--- src/rtl/cache_wb_buffer.sv ---
`timescale 1ns/1ps
// Victim buffer between the L2 D-cache memory port and the arbiter. Read misses bypass queued evictions.
// Optional macro WBUF_READ_FWD_EN: reads that hit a buffered line are answered from the buffer.
module cache_wb_buffer #(
    parameter int DEPTH = 4
) (
    input  logic         clk,
    input  logic         rst,
    input  logic [31:0]  mem_address,
    input  logic         mem_read,
    input  logic         mem_write,
    input  logic [255:0] mem_wdata,
    output logic [255:0] mem_rdata,
    output logic         mem_resp,
    output logic [31:0]  pmem_address,
    output logic         pmem_read,
    output logic         pmem_write,
    output logic [255:0] pmem_wdata,
    input  logic [255:0] pmem_rdata,
    input  logic         pmem_resp,
    output logic         wb_empty
);
    localparam int PW = $clog2(DEPTH);
    localparam int CW = PW + 1;
    localparam logic [CW-1:0] FULL = CW'(DEPTH);

    typedef enum logic [1:0] {IDLE, RESP, READ_MISS, DRAIN} state_t;

    state_t        state, state_next;
    logic [26:0]   tags  [DEPTH];
    logic [255:0]  lines [DEPTH];
    logic [PW-1:0] head, tail;
    logic [CW-1:0] count, count_next;
    logic [255:0]  rdata_q;
    logic [DEPTH-1:0] valid;
    logic          hit;
    logic [PW-1:0] hit_idx;
    logic          unused_addr_bits;

    assign unused_addr_bits = ^mem_address[4:0];

    // An entry is live when its distance from head is below the occupancy.
    for (genvar g = 0; g < DEPTH; g++) begin : g_valid
        logic [PW-1:0] off;
        assign off      = PW'(g) - head;
        assign valid[g] = ({1'b0, off} < count);
    end

    // Coalescing keeps tags unique, so at most one entry can match.
    always_comb begin
        hit     = 1'b0;
        hit_idx = '0;
        for (int i = 0; i < DEPTH; i++) begin
            if (valid[i] && tags[i] == mem_address[31:5]) begin
                hit     = 1'b1;
                hit_idx = PW'(i);
            end
        end
    end

    always_comb begin
        state_next   = state;
        count_next   = count;
        mem_resp     = 1'b0;
        mem_rdata    = rdata_q;
        pmem_read    = 1'b0;
        pmem_write   = 1'b0;
        pmem_address = '0;
        pmem_wdata   = '0;
        case (state)
            IDLE: begin
                if (mem_read) begin
`ifdef WBUF_READ_FWD_EN
                    state_next = hit ? RESP : READ_MISS;
`else
                    state_next = hit ? DRAIN : READ_MISS;
`endif
                end else if (mem_write) begin
                    if (hit) begin
                        state_next = RESP;
                    end else if (count != FULL) begin
                        state_next = RESP;
                        count_next = count + 1'b1;
                    end else begin
                        state_next = DRAIN;
                    end
                end else if (count != '0) begin
                    state_next = DRAIN;
                end
            end
            RESP: begin
                mem_resp   = 1'b1;
                state_next = IDLE;
            end
            READ_MISS: begin
                pmem_read    = 1'b1;
                pmem_address = {mem_address[31:5], 5'b0};
                mem_rdata    = pmem_rdata;
                mem_resp     = pmem_resp;
                if (pmem_resp) state_next = IDLE;
            end
            DRAIN: begin
                pmem_write   = 1'b1;
                pmem_address = {tags[head], 5'b0};
                pmem_wdata   = lines[head];
                if (pmem_resp) begin
                    state_next = IDLE;
                    count_next = count - 1'b1;
                end
            end
            default: state_next = IDLE;
        endcase
    end

    always_ff @(posedge clk) begin
        if (rst) begin
            state    <= IDLE;
            head     <= '0;
            tail     <= '0;
            count    <= '0;
            wb_empty <= 1'b1;
            rdata_q  <= '0;
        end else begin
            state    <= state_next;
            count    <= count_next;
            wb_empty <= (count_next == '0);
            if (state == IDLE) begin
                if (mem_read) begin
`ifdef WBUF_READ_FWD_EN
                    if (hit) rdata_q <= lines[hit_idx];
`endif
                end else if (mem_write) begin
                    if (hit) begin
                        lines[hit_idx] <= mem_wdata;
                    end else if (count != FULL) begin
                        tags[tail]  <= mem_address[31:5];
                        lines[tail] <= mem_wdata;
                        tail        <= tail + 1'b1;
                    end
                end
            end
            if (state == DRAIN && pmem_resp) head <= head + 1'b1;
        end
    end
endmodule

--- config.mk ---
export PLATFORM = asap7
export DESIGN_NAME = cache_wb_buffer
export DESIGN_NICKNAME = d
export VERILOG_FILES = /design/src/rtl/cache_wb_buffer.sv
export SDC_FILE = /design/constraint.sdc
export NUM_CORES = 1
export LEC_CHECK = 0
export ABC_AREA = 1
export BUFFER_PORTS_ARGS = -buffer_cell BUFx2_ASAP7_75t_R
export CORE_AREA = 1 1 42.1 72.9
export CORNER = TC
export DETAILED_ROUTE_END_ITERATION = 7
export DIE_AREA = 0 0 43.1 73.9
export PLACE_DENSITY_LB_ADDON = 0.25
export SLEW_MARGIN = 20
export SYNTH_ARGS = -nofsm -noshare
export SYNTH_HDL_FRONTEND = slang
export SYNTH_SLANG_ARGS = --single-unit
--- constraint.sdc ---
# times in ps, capacitances in fF
create_clock -name clk -period 415 [get_ports clk]
set_clock_uncertainty 20 [all_clocks]
set_input_delay 62.25 -clock clk [delete_from_list [all_inputs] [get_ports clk]]
set_output_delay 62.25 -clock clk [all_outputs]
set_load 2 [all_outputs]
---- Word-level counts from Yosys, hierarchy flattened ----
Memories as Yosys holds them, arrays and structs flattened. A register that Yosys moved wholly into a read port is not among the register bits.
Index checks and enable logic that the tools add are counted.
cells by class
  add/sub/neg operators ................... 8
  magnitude comparators ................... 4
  equal/unequal tests ..................... 10
  muxes and demuxes ....................... 47
  bitwise gates (word level) .............. 2
  reductions and logical operators ........ 12
operators by type and width
  kind                                                 number
  two-way mux 256 bit                                  3
  OR reduction 256 bit                                 1
  equality test 27 bit                                 4
  one-hot mux 32 bit (2 select lines)                  1
  two-way mux 2 bit                                    13
  two-way mux 1 bit                                    22
  two-way mux 3 bit                                    5
  < comparator 2 x 3 -> 1 bit                          4
  one-hot mux 2 bit (3 select lines)                   1
  one-hot mux 3 bit (2 select lines)                   1
  logical AND 1 bit                                    5
  AND reduction 5 bit                                  1
  adder 2 x 1 -> 2 bit, second input constant          2
  equality test 2 bit, second input constant           2
  inequality test 4 bit, second input constant         1
  subtractor 1 x 2 -> 2 bit, first input constant      2
  subtractor 2 bit, first input constant               2
  adder 3 x 1 -> 3 bit, second input constant          1
  zero test 3 bit                                      1
  inequality test 3 bit, second input constant         1
  nonzero test 3 bit                                   1
  subtractor 3 x 1 -> 3 bit, second input constant     1
  equality test 2 x 1 -> 1 bit, second input constant  1
  zero test 2 bit                                      1
  5 further kinds                                      6
storage, ports and cells
  bits in registers ....................... 10
  RAM bits ................................ 1132
  output and inout port bits .............. 548
  memories ................................ 2
memories
  memory  depth  bits a word  read ports  clocked after Yosys merged registers in  write ports  line  text
  lines   4      256          1           1                                        1            31    logic [255:0] lines [DEPTH];
  tags    4      27           5           1                                        1            30    logic [26:0] tags [DEPTH];

---- Longest topological paths before layout ----
Gate-level depths: netlist of run 1.
  depth after elaboration ................. 15
  gate-level depth with buffers ........... 20

---- Worst setup path after synthesis of run 1 ----
OpenSTA, ideal clock, no wires.
  path kind ............................... input to register
  from .................................... in mem_address[9]
  to ...................................... mem lines[1][38]
  library setup time ...................... 20.5 ps
  data arrival time ....................... 428.9 ps
  slack ................................... -54.3 ps
  stages .................................. 18
  path buffers ............................ 3
  path through ............................ BUFx3 > XOR2x1 > INVx1 > NOR2x1 > NAND2x1 > NOR2x1 > NAND2x1 > NOR2x1 > NOR2x2 > NAND3x2 > NOR2x2 > AOI21x1 > INVx2 > NAND2x2 > BUFx12f > BUFx12f > OAI21x1 > NAND2x2
between the ends
  cells in the longest elaborated chain, start to end .. 14
  elaborated cells between the ends (all ways) .. 30
  classes of those cells .................. eq/ne (4); mux (21); reduce/logical (5)
ends and longest elaborated chain
  element                                                                         line  text
  from (decl)                                                                     9     input logic [31:0] mem_address,
  equality test 27 bit                                                            54    if (valid[i] && tags[i] == mem_address[31:5]) begin
  logical AND 1 bit                                                               54
  two-way mux 1 bit (4 in a row)                                                  54
  two-way mux 1 bit                                                               133   if (hit) begin
  two-way mux 1 bit                                                               132   end else if (mem_write) begin
  two-way mux 1 bit                                                               128   if (mem_read) begin
  two-way mux 1 bit                                                               127   if (state == IDLE) begin
  two-way mux 1 bit                                                               116   if (rst) begin
  two-way mux 1 bit (implied by the code)                                         137   lines[tail] <= mem_wdata;
  OR reduction 256 bit (no source line)                                           -
  two-way mux 2 bit (no source line) / two-way mux 1 bit (equally long branches)  -
  to (decl)                                                                       31
Several ways; a longest one is shown, not always the timed one.

==> flow_summary.json, run 1 <==
{
  "avgSynthCellArea_sq_um": 0.127,
  "worstHoldPathCells": 5,
  "worst_pin_slew_ps": 148,
  "dieArea_sq_mm": 0.00319,
  "grtUsagem3_pct": 29.0,
  "synth_top_area_share_pct": 30.0,
  "synth-seq-cells": 1144,
  "p_total_mw": 9.93,
  "grt_busiest_layer": "M3",
  "crit_type": "reg2reg",
  "cts_tree": "done",
  "clock_latency_ps": 105,
  "antenna_cells": 0,
  "start_kind": "register",
  "placedCellCount": 10300,
  "failed_checks": "negative setup slack",
  "globalplace.congestion": 0.685,
  "grt_pass1_vias": 79500,
  "synth_area_leader_cell": "DFFHQNx1",
  "wire_per_inst_um": 3.02,
  "grt_first_pass_wirelength_um": 49100,
  "worst_r2r_path_depth": 21,
  "drt_pass1_iterations": 4,
  "setup_viol": 1652,
  "numCtsBuffers": 59,
  "grt_max_degree": 63,
  "final_cell_mix": "BUFx2, DFFHQNx1, OAI21x1, AO21x1, INVx1",
  "drive_above_1_share_pct": 36.6,
  "clk_pin_slew_worst_paths_ps": 21,
  "grt_use_m2_pct": 24.8,
  "clockBufferDepth": 3,
  "end_kind": "register",
  "core_area_sq_mm": 0.00295,
  "wl_um": 34800,
  "clock-root-buffer": "BUFx16f",
  "crit_path_frequent_cell": "NAND2x1",
  "path_max_fanout": 6,
  "ys_types": 39,
  "ys_warn_count": 1,
  "period_share_pct": 124,
  "htreeDepth": 2,
  "maxSlewHeadroom_pct": 53.6,
  "worstPathCellList": "NAND2x1 > NAND2x1 > NOR2x1 > NAND2x1 > INVx1 > NAND2x1 > NOR2x1 > NAND2x1 > NAND2x1 > NOR3x2 > NAND3x2 > OAI21x1 > BUFx10 > BUFx12f > BUFx12f > BUFx6f > BUFx12f > BUFx3 > BUFx6f > NAND3x1 > NAND2x2",
  "vias_per_cell": 7.40,
  "synthCells": 8749,
  "fin_nets": 11400,
  "final_hold_viol_count": 0,
  "cpPeakStageDelay_ps": 71,
  "grt_use_total_pct": 12.5,
  "grtUsagem4_pct": 2.42,
  "initial_core_util_pct": 37.7,
  "cap_violations": 0,
  "initialDrtViolationCount": 1328,
  "cts.sinks": 1144,
  "chipWidth_um": 43.1,
  "synth_area_leaders": "DFFHQNx1, NAND3x1, OAI21x1, AO21x1, NAND2x2",
  "cp_slowest_cell": "DFFHQNx1",
  "cp.required_ps": 487,
  "rsz0062_at_grt": "yes",
  "period_needed_ps": 513,
  "drc_errors": 0,
  "detail-route-antenna-nets": 0,
  "crit_arrival_ps": 585,
  "die_height_um": 73.9,
  "final_common_cell": "BUFx2",
  "via_count": 85200,
  "synth_seq_area_share_pct": 30.0,
  "setup_ws_ps": -98.3,
  "port_buffers": 1086,
  "instances_no_fill": 11500,
  "status": "finished with violations",
  "areaGrowthSynthToFinish_pct": 25.4,
  "p_per_area_mw_per_mm2": 7120,
  "max_freq_ghz": 1.95,
  "leakage_nw": 1510,
  "synth_area_sq_mm": 0.00111,
  "dp_hpwl_um": 24400,
  "io_pins": 1097,
  "rows": 266,
  "min_path_type": "in2reg",
  "drv_slew": 0,
  "vdd_ir_drop_max_mv": 4.03,
  "overflow": 0
}
area by class of cell:
type	count	area [sq um]
inverter	1077	48.0
tap	666	19.4
timing repair buffer	3042	312
clock inverter	15	1.91
clock buffer	90	30.2
tie	5	0.219
sequential	1144	334
multi-input combinational	5474	649
timing repair inverter	3	0.700
fill	14300	1550
critical path, delay by kind of cell, from the launching register on:
family	cells	cell delay, ps
and+or+nand+nor	12	210
DFF	1	71
AOI/OAI and AO/OA	1	17
buffers and inverters	8	165
worst paths after layout:
kind | startpoint | endpoint | slack, ps
setup / recovery | tags[1][8]$_DFFE_PP_ | lines[3][50]$_DFFE_PP_ | -98
hold / removal | mem_wdata[211] | lines[2][211]$_DFFE_PP_ | 17
setup reg to reg | tags[1][8]$_DFFE_PP_ | lines[3][50]$_DFFE_PP_ | -98
hold reg to reg | tags[1][10]$_DFFE_PP_ | tags[1][10]$_DFFE_PP_ | 38
kinds of logic (layout without fill, tap and decap cells):
logic type      count (synthesis)  after routing  synth area share [%]
flops                        1144           1144                  30.0
buf+inv                      2130           4227                  12.7
compound gates               2590           2590                  24.2
simple gates                 2738           2738                  31.0
other cells                     1              5               0.00393
xor+xnor                      146            146                  2.13
registers in the layout, summed over array words and instances (netlist names), named ones only:
signal	count
count	3
head	2
lines	1024
state	2
tags	108
tail	2
wb_empty	1
Yosys cell counts (all sizes together):
cell / number
AND2: 19
AND3: 276
AND4: 16
AND5: 7
AO21: 1082
AO32: 28
AOI21: 272
AOI22: 2
BUF: 1053
DFFHQN: 1144
INV: 1077
NAND2: 1192
NAND3: 1033
NOR2: 180
NOR3: 7
OA21: 85
OAI21: 1120
OAI22: 1
OR3: 6
OR4: 1
OR5: 1
TIELO: 1
XNOR2: 79
XOR2: 67
where the power goes:
part,switching (mW),total [mW],internal (mW)
clock,1.23,2.86,1.63
combinational,1.49,2.92,1.43
sequential,0.234,4.15,3.92
total,2.95,9.93,6.98
routing by layer:
metal	up-vias	wire length, um
M2	47900	11500
M6	14	2
M4	751	2800
M1	32200	-
M3	4325	18800
M5	16	1560
M7	-	118
metrics by stage:
| stage | hold slack (ps) | util (%) | setup WS (ps) | area, sq um | TNS, ps |
|---|---|---|---|---|---|
| after floorplan | 34.7 | - | -48.6 | 1130 | -43624 |
| after global placement | 38.1 | 41.4 | -125 | 1220 | -118616 |
| after detailed placement | 38.8 | 41.4 | -132 | 1220 | -121806 |
| after CTS | 0.0449 | 46.2 | -95.0 | 1360 | -117613 |
| after global routing | 6.69 | 47.3 | -122 | 1400 | -146216 |
| final | 17.3 | 47.3 | -98.3 | 1400 | -111112 |
timing repair:
action | 4_1_cts | 5_1_grt
resized for setup | 520 | 321
hold buffers | 860 | 0
cloned | 83 | 41
hold endpoints to repair | 1142 | 0
endpoints found under the setup margin | 1670 | 1678
pin swaps | 82 | 89
setup buffers | 68 | 35
No activity file was read; power rests on OpenSTA's default activity.
==> run 2: changes to the inputs <==
--- a/config.mk
+++ b/config.mk
@@ -13,4 +13,5 @@
 export DIE_AREA = 0 0 43.1 73.9
 export PLACE_DENSITY_LB_ADDON = 0.25
+export RECOVER_POWER = 25
 export SLEW_MARGIN = 20
 export SYNTH_ARGS = -nofsm -noshare
==> constraint.sdc (replaced) <==
# times in ps, capacitances in fF
create_clock -name clk -period 415 [get_ports clk]
set_clock_uncertainty 20 [all_clocks]
set_input_delay 103.75 -clock clk [delete_from_list [all_inputs] [get_ports clk]]
set_output_delay 103.75 -clock clk [all_outputs]
set_load 2 [all_outputs]
==> run 2 against run 1 <==
Effect of this change: power increased by 0.99%; cell area is 6.4% lower; count of clock-buffer cells in the layout increased by 3; sequential power is essentially flat; worst hold slack better by 2.0 ps; combinational power decreased by 3%; first-iteration DRC count is 9.0% higher; the flow still finishes with violations (negative setup slack); via count is 3.2% lower.
==> flow_summary.json, run 2 (same netlist as run 1, synthesis figures left out) <==
{
  "wire_per_inst_um": 3.39,
  "initial_core_util_pct": 37.7,
  "clk_pin_slew_worst_paths_ps": 23,
  "largest_reg_flops": 1024,
  "path_max_fanout": 26,
  "period_needed_ps": 529,
  "chipWidth_um": 43.1,
  "vias_per_cell": 7.66,
  "dieArea_sq_mm": 0.00319,
  "cts_tree": "done",
  "end_kind": "output pin",
  "initialDrtViolationCount": 1448,
  "crit_type": "reg2out",
  "vdd_ir_drop_max_mv": 4.87,
  "cpPeakStageDelay_ps": 84,
  "cap_violations": 0,
  "setup_viol": 1675,
  "dp_hpwl_um": 27500,
  "final_cell_mix": "BUFx2, DFFHQNx1, OAI21x1, AO21x1, INVx1",
  "rows": 266,
  "rsz0062_at_grt": "yes",
  "fin_nets": 10600,
  "via_count": 82500,
  "wl_m2_um": 11900,
  "leakage_nw": 1350,
  "worst_hold_slack_ps": 19.3,
  "grt_use_total_pct": 13.2,
  "drv_slew": 0,
  "detail-route-antenna-nets": 0,
  "cp_slowest_cell": "DFFHQNx3",
  "pre_cts_slack_ps": -166,
  "numCtsBuffers": 60,
  "wl_m4_um": 3730,
  "final_hold_viol_count": 0,
  "worstPathCellList": "BUFx12f > BUFx4 > AO21x1 > AO21x1 > AOI21x1 > BUFx3",
  "start_kind": "register",
  "cts.sinks": 1144,
  "port_buffers": 1086,
  "p_seq_share_pct": 41.4,
  "cp.required_ps": 291,
  "failed_checks": "negative setup slack",
  "wl_um": 36500,
  "p_total_mw": 10.0,
  "drt_pass1_iterations": 6,
  "core_area_sq_mm": 0.00295,
  "drive_above_1_share_pct": 31.2,
  "min_path_type": "in2reg",
  "setup_ws_ps": -114,
  "dr_wl_m3_um": 19000,
  "max_freq_ghz": 1.89,
  "antenna_cells": 0,
  "crit_arrival_ps": 405,
  "clock_latency_ps": 109,
  "overflow": 0,
  "globalplace.congestion": 0.759,
  "crit_path_frequent_cell": "AO21x1",
  "placedCellCount": 10300,
  "placed_area_sq_mm": 0.00122,
  "largestRegisters": "lines: 1024 flops, tags: 108 flops, count: 3 flops",
  "grt_max_degree": 81,
  "io_pins": 1097,
  "setup_tns_ps": -121692,
  "p_per_area_mw_per_mm2": 7690,
  "clock-root-buffer": "BUFx16f",
  "intPower_mw": 7.07,
  "grt_pass1_vias": 74900,
  "period_share_pct": 127,
  "htreeDepth": 2,
  "maxSlewHeadroom_pct": 46.9,
  "pwr-share-clk_pct": 30.4,
  "drc_errors": 0,
  "status": "finished with violations",
  "fin_util_pct": 44.3,
  "worst_pin_slew_ps": 170,
  "combPwrFrac_pct": 28.2,
  "postLayoutCellArea_sq_mm": 0.00131,
  "die_height_um": 73.9,
  "top_register": "lines",
  "switching_share_pct": 29.5,
  "clockBufferDepth": 3,
  "areaGrowthSynthToFinish_pct": 17.3,
  "p_sw_mw": 2.96,
  "grt_first_pass_wirelength_um": 50400,
  "instances_no_fill": 10800
}
## run 2: power groups by stage
stage	Sequential [mW]	Combinational [mW]	Clock, mW
6_report	4.15	2.83	3.05
5_1_grt	4.16	2.95	3.17
4_1_cts	4.15	2.82	3.08
3_5_place_dp	4.27	2.68	0
3_3_place_gp	4.27	2.66	0
2_1_floorplan	4.28	2.07	0
## run 2: worst paths after layout
path                              start                       to  slack, ps  cells past startpoint
setup reg to reg   tags[0][9]$_DFFE_PP_  lines[3][107]$_DFFE_PP_       -104                     15
hold reg to reg   tags[1][22]$_DFFE_PP_    tags[1][22]$_DFFE_PP_         40                      1
setup / recovery               register           pmem_wdata[10]       -114                      6
hold / removal            mem_wdata[49]   lines[0][49]$_DFFE_PP_         19                      3
## run 2: critical path, delay by kind of cell (launching register included)
family,cells,cell delay [ps]
flops,1,84
compound gates,3,64
buf+inv,3,119
## run 2: area by class of cell
cell class / count / area [sq um]
clock inverters: 20 / 2.51
flip-flops and latches: 1144 / 334
repair buffers: 2285 / 229
fillers: 14200 / 1640
inverters: 1077 / 47.9
well taps: 666 / 19.4
clock buffers: 93 / 32.9
multi-input cells: 5474 / 639
repair inverters: 1 / 0.146
tie cells: 5 / 0.219
## run 2: timing repair
action | CTS | global route
hold buffers | 243 | 0
endpoints found under the setup margin | 1675 | 1676
setup buffers | 28 | 27
endpoints found under the hold margin | 836 | 0
cloned | 39 | 23
gates resized for setup | 313 | 162
pin swaps | 74 | 37
## run 2: metal layers
layer  track usage (%)  up-vias  share of wire, %
M5                3.86       34               4.6
M1                   -    30800                 -
M3                29.2     4416                52
M6              0.0214       26             0.025
M7               0.664        -              0.59
M2                25.8    46600                33
M4                4.25      708                10
